File: src/rtl/hazard_controller_if.sv
// Hazard controller bundle: register tags and control from the datapath,
// forwarding selects and stall/flush enables back to the pipeline.
interface hazard_controller_if #(
  parameter int CNT_W = 16
);
  logic [3:0]       RA1D;
  logic [3:0]       RA2D;
  logic [3:0]       RA1E;
  logic [3:0]       RA2E;
  logic [3:0]       WA3E;
  logic             RegWriteE;
  logic             MemtoRegE;
  logic [3:0]       WA3M;
  logic             RegWriteM;
  logic [3:0]       WA3W;
  logic             RegWriteW;
  logic             BranchTakenE;
  logic             MemReqM;
  logic             MemReadyM;
  logic [1:0]       ForwardAE;
  logic [1:0]       ForwardBE;
  logic             StallF;
  logic             StallD;
  logic             StallE;
  logic             StallM;
  logic             FlushD;
  logic             FlushE;
  logic             FlushW;
  logic             MemTimeout;
  logic [CNT_W-1:0] StallCount;

  modport master (
    output RA1D, RA2D, RA1E, RA2E, WA3E,
    output RegWriteE, MemtoRegE,
    output WA3M, RegWriteM, WA3W, RegWriteW,
    output BranchTakenE, MemReqM, MemReadyM,
    input  ForwardAE, ForwardBE,
    input  StallF, StallD, StallE, StallM,
    input  FlushD, FlushE, FlushW,
    input  MemTimeout, StallCount
  );

  modport slave (
    input  RA1D, RA2D, RA1E, RA2E, WA3E,
    input  RegWriteE, MemtoRegE,
    input  WA3M, RegWriteM, WA3W, RegWriteW,
    input  BranchTakenE, MemReqM, MemReadyM,
    output ForwardAE, ForwardBE,
    output StallF, StallD, StallE, StallM,
    output FlushD, FlushE, FlushW,
    output MemTimeout, StallCount
  );
endinterface

File: src/rtl/hazard_controller.sv
// Pipeline sequencer: Execute forwarding, load-use stall, branch flush,
// data-memory wait freeze with timeout, and a stall-cycle statistic.
module hazard_controller #(
  parameter int MAX_WAIT = 16,
  parameter int CNT_W    = 16
) (
  input logic                clk,
  input logic                rst,
  hazard_controller_if.slave hz
);

  localparam int WW = $clog2(MAX_WAIT + 1);

  typedef enum logic {
    RUN,
    MEMWAIT
  } state_t;

  state_t           state_q;
  state_t           state_d;
  logic [WW-1:0]    wcnt_q;
  logic [WW-1:0]    wcnt_d;
  logic             tmo_q;
  logic             tmo_set;
  logic [CNT_W-1:0] scnt_q;

  logic       stall_f;
  logic       stall_d;
  logic       stall_e;
  logic       stall_m;
  logic       flush_d;
  logic       flush_e;
  logic       flush_w;
  logic       load_use;
  logic [1:0] fwd_a;
  logic [1:0] fwd_b;

  // M-stage result beats W-stage; R15 reads PC+8 and is never forwarded
  function automatic logic [1:0] fwd_sel(input logic [3:0] ra);
    if (hz.RegWriteM && hz.WA3M == ra && hz.WA3M != 4'd15)
      return 2'b10;
    else if (hz.RegWriteW && hz.WA3W == ra && hz.WA3W != 4'd15)
      return 2'b01;
    else
      return 2'b00;
  endfunction

  // forwarding selects for both Execute operands
  always_comb begin
    fwd_a = fwd_sel(hz.RA1E);
    fwd_b = fwd_sel(hz.RA2E);
  end

  assign load_use = hz.MemtoRegE && hz.RegWriteE &&
                    hz.WA3E != 4'd15 &&
                    (hz.WA3E == hz.RA1D || hz.WA3E == hz.RA2D);

  // next state, wait counter and stall/flush decode
  always_comb begin
    state_d = state_q;
    wcnt_d  = wcnt_q;
    tmo_set = 1'b0;
    stall_f = 1'b0;
    stall_d = 1'b0;
    stall_e = 1'b0;
    stall_m = 1'b0;
    flush_d = 1'b0;
    flush_e = 1'b0;
    flush_w = 1'b0;
    unique case (state_q)
      RUN: begin
        if (hz.MemReqM && !hz.MemReadyM) begin
          stall_f = 1'b1;
          stall_d = 1'b1;
          stall_e = 1'b1;
          stall_m = 1'b1;
          flush_w = 1'b1;
          state_d = MEMWAIT;
          wcnt_d  = WW'(1);
        end else if (hz.BranchTakenE) begin
          flush_d = 1'b1;
          flush_e = 1'b1;
        end else if (load_use) begin
          stall_f = 1'b1;
          stall_d = 1'b1;
          flush_e = 1'b1;
        end
      end
      MEMWAIT: begin
        stall_f = 1'b1;
        stall_d = 1'b1;
        stall_e = 1'b1;
        stall_m = 1'b1;
        flush_w = 1'b1;
        if (hz.MemReadyM) begin
          state_d = RUN;
          wcnt_d  = '0;
        end else if (wcnt_q == WW'(MAX_WAIT)) begin
          tmo_set = 1'b1;
          state_d = RUN;
          wcnt_d  = '0;
        end else begin
          wcnt_d = wcnt_q + WW'(1);
        end
      end
      default: begin
        state_d = RUN;
        wcnt_d  = '0;
      end
    endcase
  end

  // FSM state, wait counter and sticky timeout flag
  always_ff @(posedge clk or posedge rst) begin
    if (rst) begin
      state_q <= RUN;
      wcnt_q  <= '0;
      tmo_q   <= 1'b0;
    end else begin
      state_q <= state_d;
      wcnt_q  <= wcnt_d;
      if (tmo_set)
        tmo_q <= 1'b1;
    end
  end

  // saturating count of cycles with the PC held
  always_ff @(posedge clk or posedge rst) begin
    if (rst)
      scnt_q <= '0;
    else if (stall_f && scnt_q != {CNT_W{1'b1}})
      scnt_q <= scnt_q + CNT_W'(1);
  end

  assign hz.ForwardAE  = rst ? 2'b00 : fwd_a;
  assign hz.ForwardBE  = rst ? 2'b00 : fwd_b;
  assign hz.StallF     = stall_f & ~rst;
  assign hz.StallD     = stall_d & ~rst;
  assign hz.StallE     = stall_e & ~rst;
  assign hz.StallM     = stall_m & ~rst;
  assign hz.FlushD     = flush_d & ~rst;
  assign hz.FlushE     = flush_e & ~rst;
  assign hz.FlushW     = flush_w & ~rst;
  assign hz.MemTimeout = tmo_q & ~rst;
  assign hz.StallCount = rst ? '0 : scnt_q;

endmodule

File: src/flat_wrapper.sv
// flat-port wrapper written by rule: the top's interface ports become plain ports
module hazard_controller_flat 
#(
  parameter int MAX_WAIT = 16,
  parameter int CNT_W    = 16
)
  (clk, rst, hz_RA1D, hz_RA2D, hz_RA1E, hz_RA2E, hz_WA3E, hz_RegWriteE, hz_MemtoRegE, hz_WA3M, hz_RegWriteM, hz_WA3W, hz_RegWriteW, hz_BranchTakenE, hz_MemReqM, hz_MemReadyM, hz_ForwardAE, hz_ForwardBE, hz_StallF, hz_StallD, hz_StallE, hz_StallM, hz_FlushD, hz_FlushE, hz_FlushW, hz_MemTimeout, hz_StallCount);
  hazard_controller_if #(.CNT_W(CNT_W)) hz_i ();
  input logic clk;
  input logic rst;
  input wire logic [$bits(hz_i.RA1D)-1:0] hz_RA1D;
  input wire logic [$bits(hz_i.RA2D)-1:0] hz_RA2D;
  input wire logic [$bits(hz_i.RA1E)-1:0] hz_RA1E;
  input wire logic [$bits(hz_i.RA2E)-1:0] hz_RA2E;
  input wire logic [$bits(hz_i.WA3E)-1:0] hz_WA3E;
  input wire logic [$bits(hz_i.RegWriteE)-1:0] hz_RegWriteE;
  input wire logic [$bits(hz_i.MemtoRegE)-1:0] hz_MemtoRegE;
  input wire logic [$bits(hz_i.WA3M)-1:0] hz_WA3M;
  input wire logic [$bits(hz_i.RegWriteM)-1:0] hz_RegWriteM;
  input wire logic [$bits(hz_i.WA3W)-1:0] hz_WA3W;
  input wire logic [$bits(hz_i.RegWriteW)-1:0] hz_RegWriteW;
  input wire logic [$bits(hz_i.BranchTakenE)-1:0] hz_BranchTakenE;
  input wire logic [$bits(hz_i.MemReqM)-1:0] hz_MemReqM;
  input wire logic [$bits(hz_i.MemReadyM)-1:0] hz_MemReadyM;
  output wire logic [$bits(hz_i.ForwardAE)-1:0] hz_ForwardAE;
  output wire logic [$bits(hz_i.ForwardBE)-1:0] hz_ForwardBE;
  output wire logic [$bits(hz_i.StallF)-1:0] hz_StallF;
  output wire logic [$bits(hz_i.StallD)-1:0] hz_StallD;
  output wire logic [$bits(hz_i.StallE)-1:0] hz_StallE;
  output wire logic [$bits(hz_i.StallM)-1:0] hz_StallM;
  output wire logic [$bits(hz_i.FlushD)-1:0] hz_FlushD;
  output wire logic [$bits(hz_i.FlushE)-1:0] hz_FlushE;
  output wire logic [$bits(hz_i.FlushW)-1:0] hz_FlushW;
  output wire logic [$bits(hz_i.MemTimeout)-1:0] hz_MemTimeout;
  output wire logic [$bits(hz_i.StallCount)-1:0] hz_StallCount;
  assign hz_i.RA1D = hz_RA1D;
  assign hz_i.RA2D = hz_RA2D;
  assign hz_i.RA1E = hz_RA1E;
  assign hz_i.RA2E = hz_RA2E;
  assign hz_i.WA3E = hz_WA3E;
  assign hz_i.RegWriteE = hz_RegWriteE;
  assign hz_i.MemtoRegE = hz_MemtoRegE;
  assign hz_i.WA3M = hz_WA3M;
  assign hz_i.RegWriteM = hz_RegWriteM;
  assign hz_i.WA3W = hz_WA3W;
  assign hz_i.RegWriteW = hz_RegWriteW;
  assign hz_i.BranchTakenE = hz_BranchTakenE;
  assign hz_i.MemReqM = hz_MemReqM;
  assign hz_i.MemReadyM = hz_MemReadyM;
  assign hz_ForwardAE = hz_i.ForwardAE;
  assign hz_ForwardBE = hz_i.ForwardBE;
  assign hz_StallF = hz_i.StallF;
  assign hz_StallD = hz_i.StallD;
  assign hz_StallE = hz_i.StallE;
  assign hz_StallM = hz_i.StallM;
  assign hz_FlushD = hz_i.FlushD;
  assign hz_FlushE = hz_i.FlushE;
  assign hz_FlushW = hz_i.FlushW;
  assign hz_MemTimeout = hz_i.MemTimeout;
  assign hz_StallCount = hz_i.StallCount;
  hazard_controller #(.MAX_WAIT(MAX_WAIT), .CNT_W(CNT_W)) u_core (.clk(clk), .rst(rst), .hz(hz_i));
endmodule
File: config.mk
export PLATFORM = asap7
export DESIGN_NAME = hazard_controller_flat
export DESIGN_NICKNAME = d
export VERILOG_FILES = /design/src/rtl/hazard_controller_if.sv /design/src/rtl/hazard_controller.sv /design/src/flat_wrapper.sv
export SDC_FILE = /design/constraint.sdc
export NUM_CORES = 1
export LEC_CHECK = 0
export BUFFER_PORTS_ARGS = -buffer_cell BUFx2_ASAP7_75t_R
export CAP_MARGIN = 10
export CORE_UTILIZATION = 56
export CORNER = BC
export DETAILED_ROUTE_END_ITERATION = 16
export GPL_ROUTABILITY_DRIVEN = 1
export PLACE_DENSITY = 0.95
export SETUP_SLACK_MARGIN = 10.0
export SLEW_MARGIN = 20
export SYNTH_ARGS = -nofsm -noshare
export SYNTH_HDL_FRONTEND = slang
export SYNTH_SLANG_ARGS = --single-unit
File: constraint.sdc
# times in ps, capacitances in fF
create_clock -name clk -period 600 [get_ports clk]
set_clock_uncertainty 15 [all_clocks]
set_input_delay 120 -clock clk [delete_from_list [all_inputs] [get_ports clk]]
set_output_delay 120 -clock clk [all_outputs]
set_load 10 [all_outputs]
==> flow_metrics.tcl, run 1 <==
set metrics [dict create \
    grt_max_degree 23 \
    synthTopCellsByArea "DFFASRHQNx1 (35%), XOR2x2 (14%), NOR2x1 (8.3%)" \
    crit_required_ps 465 \
    hp-start "u_core.tmo_q$_DFFE_PP0P_" \
    finalNetCount 293 \
    setup_viol_count_final 0 \
    drcViolationCount 0 \
    layout_common_cells "BUFx2 (67), NOR2x1 (24), DFFASRHQNx1 (23), TIEHIx1 (23), XOR2x2 (22)" \
    min_period_ps 445 \
    drive_gt1_share_pct 49.4 \
    cts-resized-gates 0 \
    grt_pass1_vias 1776 \
    hp-class "reg -> reg" \
    wl_m4_um 53 \
    r2r-start "u_core.scnt_q[0]$_DFFE_PP0P_" \
    num_antenna_cells 0 \
    cts_setup_buffers 0 \
    cts_buffers 3 \
    layout_commonest_cell "BUFx2" \
    postRouteAntennaNets 0 \
    grt_pass1_wl_um 768 \
    synth-seq-cells 23 \
    max-slew-margin-rel_pct 72.5 \
    cp-end-kind "output pin" \
    syn_inst 173 \
    synthDominantCellAreaShare_pct 34.6 \
    critPathLaunch "rst" \
    yosys_warnings 1 \
    p_leak_uw 0.0178 \
    syn_area_per_cell_um2 0.146 \
    drtIter0Drc 12 \
    hold_buffers 0 \
    yosys.area_share.simple_pct 27.2 \
    area_delta_synth_final_pct 26.8 \
    status "finished, final reports clean" \
    synth_top_area_cell "DFFASRHQNx1" \
    ys_types 31 \
    dpl.cell_count 299 \
    place_hpwl_um 393 \
    cap_viol_max_count 0 \
    die_area_um2 75.8 \
    fillers 216 \
    clk_pin_slew_ps 29 \
    dr_wl_m3_um 220 \
    pwr_density_cell_mw_per_mm2 6390 \
    routed-via-count 1823 \
    routabilityCongestion 0.538 \
    syn_area_um2 25.2 \
    portBuffers 64 \
    max_clock_freq_mhz 2250 \
    stdcell_count 303 \
    critPathMaxFanout 22 \
    io_pins 65 \
    cts_sinks 23 \
    synth_xor_area_share_pct 22.5 \
    viasPerCell 6.02 \
    post-route-period-util_pct 74.2 \
    setup_tns_ps 0 \
    maxSlewViolCount 0 \
    synth_fa_ha_area_share_pct 0 \
    rsz0062_at_grt "no" \
    tightest_slew_ps 87.8 \
    grt_overflow_total 0 \
    rows 24 \
    synth_comb_area_leader "simple AND/OR/NAND/NOR gates" \
    hold_viol 0 \
    max-vdd-ir-drop_v 0.00160 \
    dr.pass1.iters 2 \
    htree_levels 1 \
    cts_tree "done" \
    wl_m2_um 148 \
    synth_compound_area_share_pct 10.8 \
    routedWlPerCell_um 1.53 \
    clk_path_buf_depth 2 \
    clock_latency_ps 36 \
    initial_utilization_pct 58.6 \
    critical_path_class "in -> out" \
    ys_seq_area_share_pct 34.6 \
    wl_um 463 \
    cp-start-kind "primary input" \
    die_h_um 8.71 \
    core_area_um2 43.0 \
    die_w_um 8.71 \
    crit_arrival_ps 310 \
    cts-root-buf "BUFx2" \
    track_usage_pct 7.82 \
]
## worst max-delay path, stage by stage
cell,delay [ps]
BUFx2,42
INVx1,37
BUFx3,35
OA211x2,37
BUFx2,26
## cells by family after synthesis
kind of cell | after synthesis
flops | 23
compound gates | 24
simple gates | 72
xor+xnor | 35
buf+inv | 18
other cells | 1
## flip-flops by register name (all words and copies together), names as in the netlist
register / cells
u_core.wcnt_q: 5
u_core.tmo_q: 1
u_core.state_q: 1
u_core.scnt_q: 16
## cells in the mapped netlist
library cell,instances
AND3x1,4
OR4x1,3
OA211x2,2
AOI211x1,1
INVx1,9
AOI21x1,1
AO32x1,2
AO21x2,1
XOR2x1,4
XOR2x2,22
OAI21x1,9
BUFx3,1
BUFx6f,2
BUFx2,6
OR2x4,1
OR5x1,4
AO22x1,1
NOR2x1,24
OA21x2,4
AND4x1,6
NAND2x1,4
OR3x1,8
AO21x1,3
TIEHIx1,1
OR3x2,1
DFFASRHQNx1,23
OR4x2,6
OR3x4,2
AND2x2,5
OR2x2,4
XNOR2x2,9
## final timing paths
check                                               end  slack, ps  cells after the start
max                                           hz_FlushE        155                      5
min                            u_core.tmo_q$_DFFE_PP0P_         24                      1
max reg2reg                u_core.scnt_q[7]$_DFFE_PP0P_        320                      6
min reg2reg                    u_core.tmo_q$_DFFE_PP0P_         24                      1
max in group asynchronous  u_core.wcnt_q[2]$_DFFE_PP0P_        393                      3
min in group asynchronous  u_core.wcnt_q[1]$_DFFE_PP0P_        107                      2
## power breakdown
group	leakage [µW]	internal, µW	switching, µW
sequential	0.00251	58.3	18.2
clock	0.000359	18.2	17.7
combinational	0.0149	44.8	47.2
## through the flow
step	total power [µW]	util [%]	hold WS (ps)	worst slack (ps)	cell area (µm²)
final	204	74.3	24.0	155	32.0
after detailed placement	170	73.2	23.8	162	31.5
after CTS	205	74.3	23.9	161	32.0
after global placement	168	73.2	23.7	163	31.5
after floorplan	152	-	22.4	191	26.2
after global routing	210	74.3	25.6	148	32.0
## final cells by class
class                   count  area, µm²  share of cell area [%]
multi-input cells         131       15.2                    47.7
flip-flops and latches     23       8.72                    27.3
well taps                  48       1.40                    4.38
repair buffers             65       4.75                    14.9
inverters                   9      0.394                    1.23
clock buffers               4      0.452                    1.41
tie cells                  23       1.01                    3.15
## per-layer routing
layer  up-vias  part of all wire [%]  GRT usage [%]
M1         724                     -              -
M2         937                    32           15.3
M3         125                    48           15.0
M4          37                    11           3.35
M5           0                   8.9           4.98
M6           0                     0              0
M7           -                     0              0
No activity file was read; power rests on OpenSTA's default activity.
==> run 2, diff against run 1 <==
CORE_UTILIZATION = 47   (was 56)
PLACE_DENSITY = 0.87   (was 0.95)
clock period = 390 ps   (was 600 ps; I/O delays follow)
==> run 2 against run 1 <==
  * Worst setup slack lost 79 ps
  * Register-to-register slack lost 210 ps
  * Die area grew 15%
  * Sequential cell count is the same
  * Power grew 47%
  * Cell area grew 0.46%
  * Largest power group unchanged
  * Sequential power grew 53%
  * Clock power grew 16%
  * Core utilization shrank 12 points
  * Clock-buffer cell count shrank 1
==> flow_metrics.tcl, run 2 (synthesis results as in run 1) <==
set metrics [dict create \
    clk_pin_slew_ps 31 \
    drive_gt1_share_pct 49.8 \
    routed-via-count 1827 \
    cts-root-buf "BUFx2" \
    layout_commonest_cell "BUFx2" \
    max-vdd-ir-drop_v 0.00261 \
    final_cell_area_um2 32.1 \
    crit_required_ps 297 \
    reg_top3 "u_core.scnt_q: 16 flops, u_core.wcnt_q: 5 flops" \
    core_area_um2 51.2 \
    setup_ws_ps 76.0 \
    min_period_ps 314 \
    p_leak_uw 0.0178 \
    cap_viol_max_count 0 \
    initial_utilization_pct 49.3 \
    fillers 286 \
    placed_area_um2 31.8 \
    place_hpwl_um 399 \
    regArea_um2 8.72 \
    cts_sinks 23 \
    die_area_um2 86.9 \
    place_ws_ps 76.1 \
    multiInputGateArea_um2 15.2 \
    critical_path_class "in -> out" \
    hold_slack_ps 23.9 \
    endpoint "hz_StallD" \
    routedWlPerCell_um 1.51 \
    io_pins 65 \
    post-route-period-util_pct 80.5 \
    routabilityCongestion 0.527 \
    postRouteAntennaNets 0 \
    clk_path_buf_depth 2 \
    die_h_um 9.32 \
    cp-end-kind "output pin" \
    viasPerCell 5.91 \
    status "finished, final reports clean" \
    rsz0062_at_grt "no" \
    r2r-start "u_core.scnt_q[0]$_DFFE_PP0P_" \
    maxSlewViolCount 0 \
    die_w_um 9.32 \
    setup_tns_ps 0 \
    area_delta_synth_final_pct 27.4 \
    reg2reg_depth 6 \
    tightest_slew_ps 61.2 \
    regToRegSetupSlack_ps 109 \
    reg2reg_to "u_core.scnt_q[7]$_DFFE_PP0P_" \
    wl_um 468 \
    largest-register "u_core.scnt_q" \
    critPathMaxFanout 3 \
    portBuffers 64 \
    grt_max_degree 22 \
    htree_levels 1 \
    setup_viol_count_final 0 \
    cts_setup_buffers 0 \
    rows 26 \
    hp-class "reg -> reg" \
    hold_buffers 0 \
    max-slew-margin-rel_pct 80.9 \
    pwr_density_cell_mw_per_mm2 9350 \
    finalNetCount 295 \
    dr.pass1.iters 3 \
    grt_pass1_vias 1827 \
    drtIter0Drc 19 \
    grt_overflow_total 0 \
    layout_common_cells "BUFx2 (67), NOR2x1 (24), DFFASRHQNx1 (23), TIEHIx1 (23), XOR2x2 (22)" \
    largest_reg_flops 16 \
    max_clock_freq_mhz 3190 \
    cts_tree "done" \
    critPathLaunch "hz_WA3E[2]" \
    crit_arrival_ps 221 \
    clock_latency_ps 37 \
    worst_hold_path.num_cells 1 \
    cts_buffers 3 \
    cp-start-kind "primary input" \
    num_antenna_cells 0 \
    drcViolationCount 0 \
    grt_pass1_wl_um 771 \
    track_usage_pct 6.77 \
    hold_viol 0 \
    cts-resized-gates 0 \
]
==> run 2: changes by cell type in the layout (fill, tap and decap cells not counted), sizes merged <==
cell and delta:
INV +1, BUF +1
==> run 2: layer usage <==
layer / global-route usage (%) / wire [µm] / part of all wire [%] / vias to the layer above
M7: 0 / 0 / 0 / -
M6: 0 / 0 / 0 / 0
M5: 4.21 / 45 / 9.6 / 0
M4: 2.95 / 44 / 9.4 / 42
M3: 13.5 / 224 / 48 / 96
M2: 12.7 / 153 / 33 / 964
M1: - / - / - / 725
==> run 2: how the worst min path moves through the flow <==
stage	start	slack, ps	endpoint
floorplan	u_core.tmo_q$_DFFE_PP0P_	22	u_core.tmo_q$_DFFE_PP0P_
global placement	u_core.tmo_q$_DFFE_PP0P_	23	u_core.tmo_q$_DFFE_PP0P_
detailed placement	u_core.tmo_q$_DFFE_PP0P_	24	u_core.tmo_q$_DFFE_PP0P_
CTS	u_core.tmo_q$_DFFE_PP0P_	24	u_core.tmo_q$_DFFE_PP0P_
global route	u_core.tmo_q$_DFFE_PP0P_	25	u_core.tmo_q$_DFFE_PP0P_
finish	u_core.tmo_q$_DFFE_PP0P_	24	u_core.tmo_q$_DFFE_PP0P_
==> run 2: where the power goes <==
part / switching [µW] / total, µW / internal, µW
clock: 29.3 / 41.7 / 12.4
sequential: 27.4 / 117 / 89.8
combinational: 72.0 / 141 / 69.3
total: 129 / 300 / 171
==> run 2: final cells by class <==
| class | count | area share [%] |
|---|---|---|
| clock buffer | 3 | 0.681 |
| tap | 52 | 4.72 |
| multi-input combinational | 131 | 47.5 |
| tie | 23 | 3.13 |
| clock inverter | 1 | 0.272 |
| sequential | 23 | 27.2 |
| timing repair buffer | 67 | 15.3 |
| inverter | 9 | 1.23 |
==> run 2: per-stage QoR <==
step,std cells,util [%],total power (µW)
2_1_floorplan,195,-,234
5_1_grt,309,62.7,310
6_report,309,62.7,300
3_5_place_dp,305,62.1,261
3_3_place_gp,305,62.1,259
4_1_cts,309,62.7,302
==> run 2: worst max-delay path, stage by stage <==
cell and delay (ps):
BUFx2 14, XOR2x2 19, OR4x2 33, AO21x1 19, AND2x2 18, NOR2x1 9, BUFx2 28
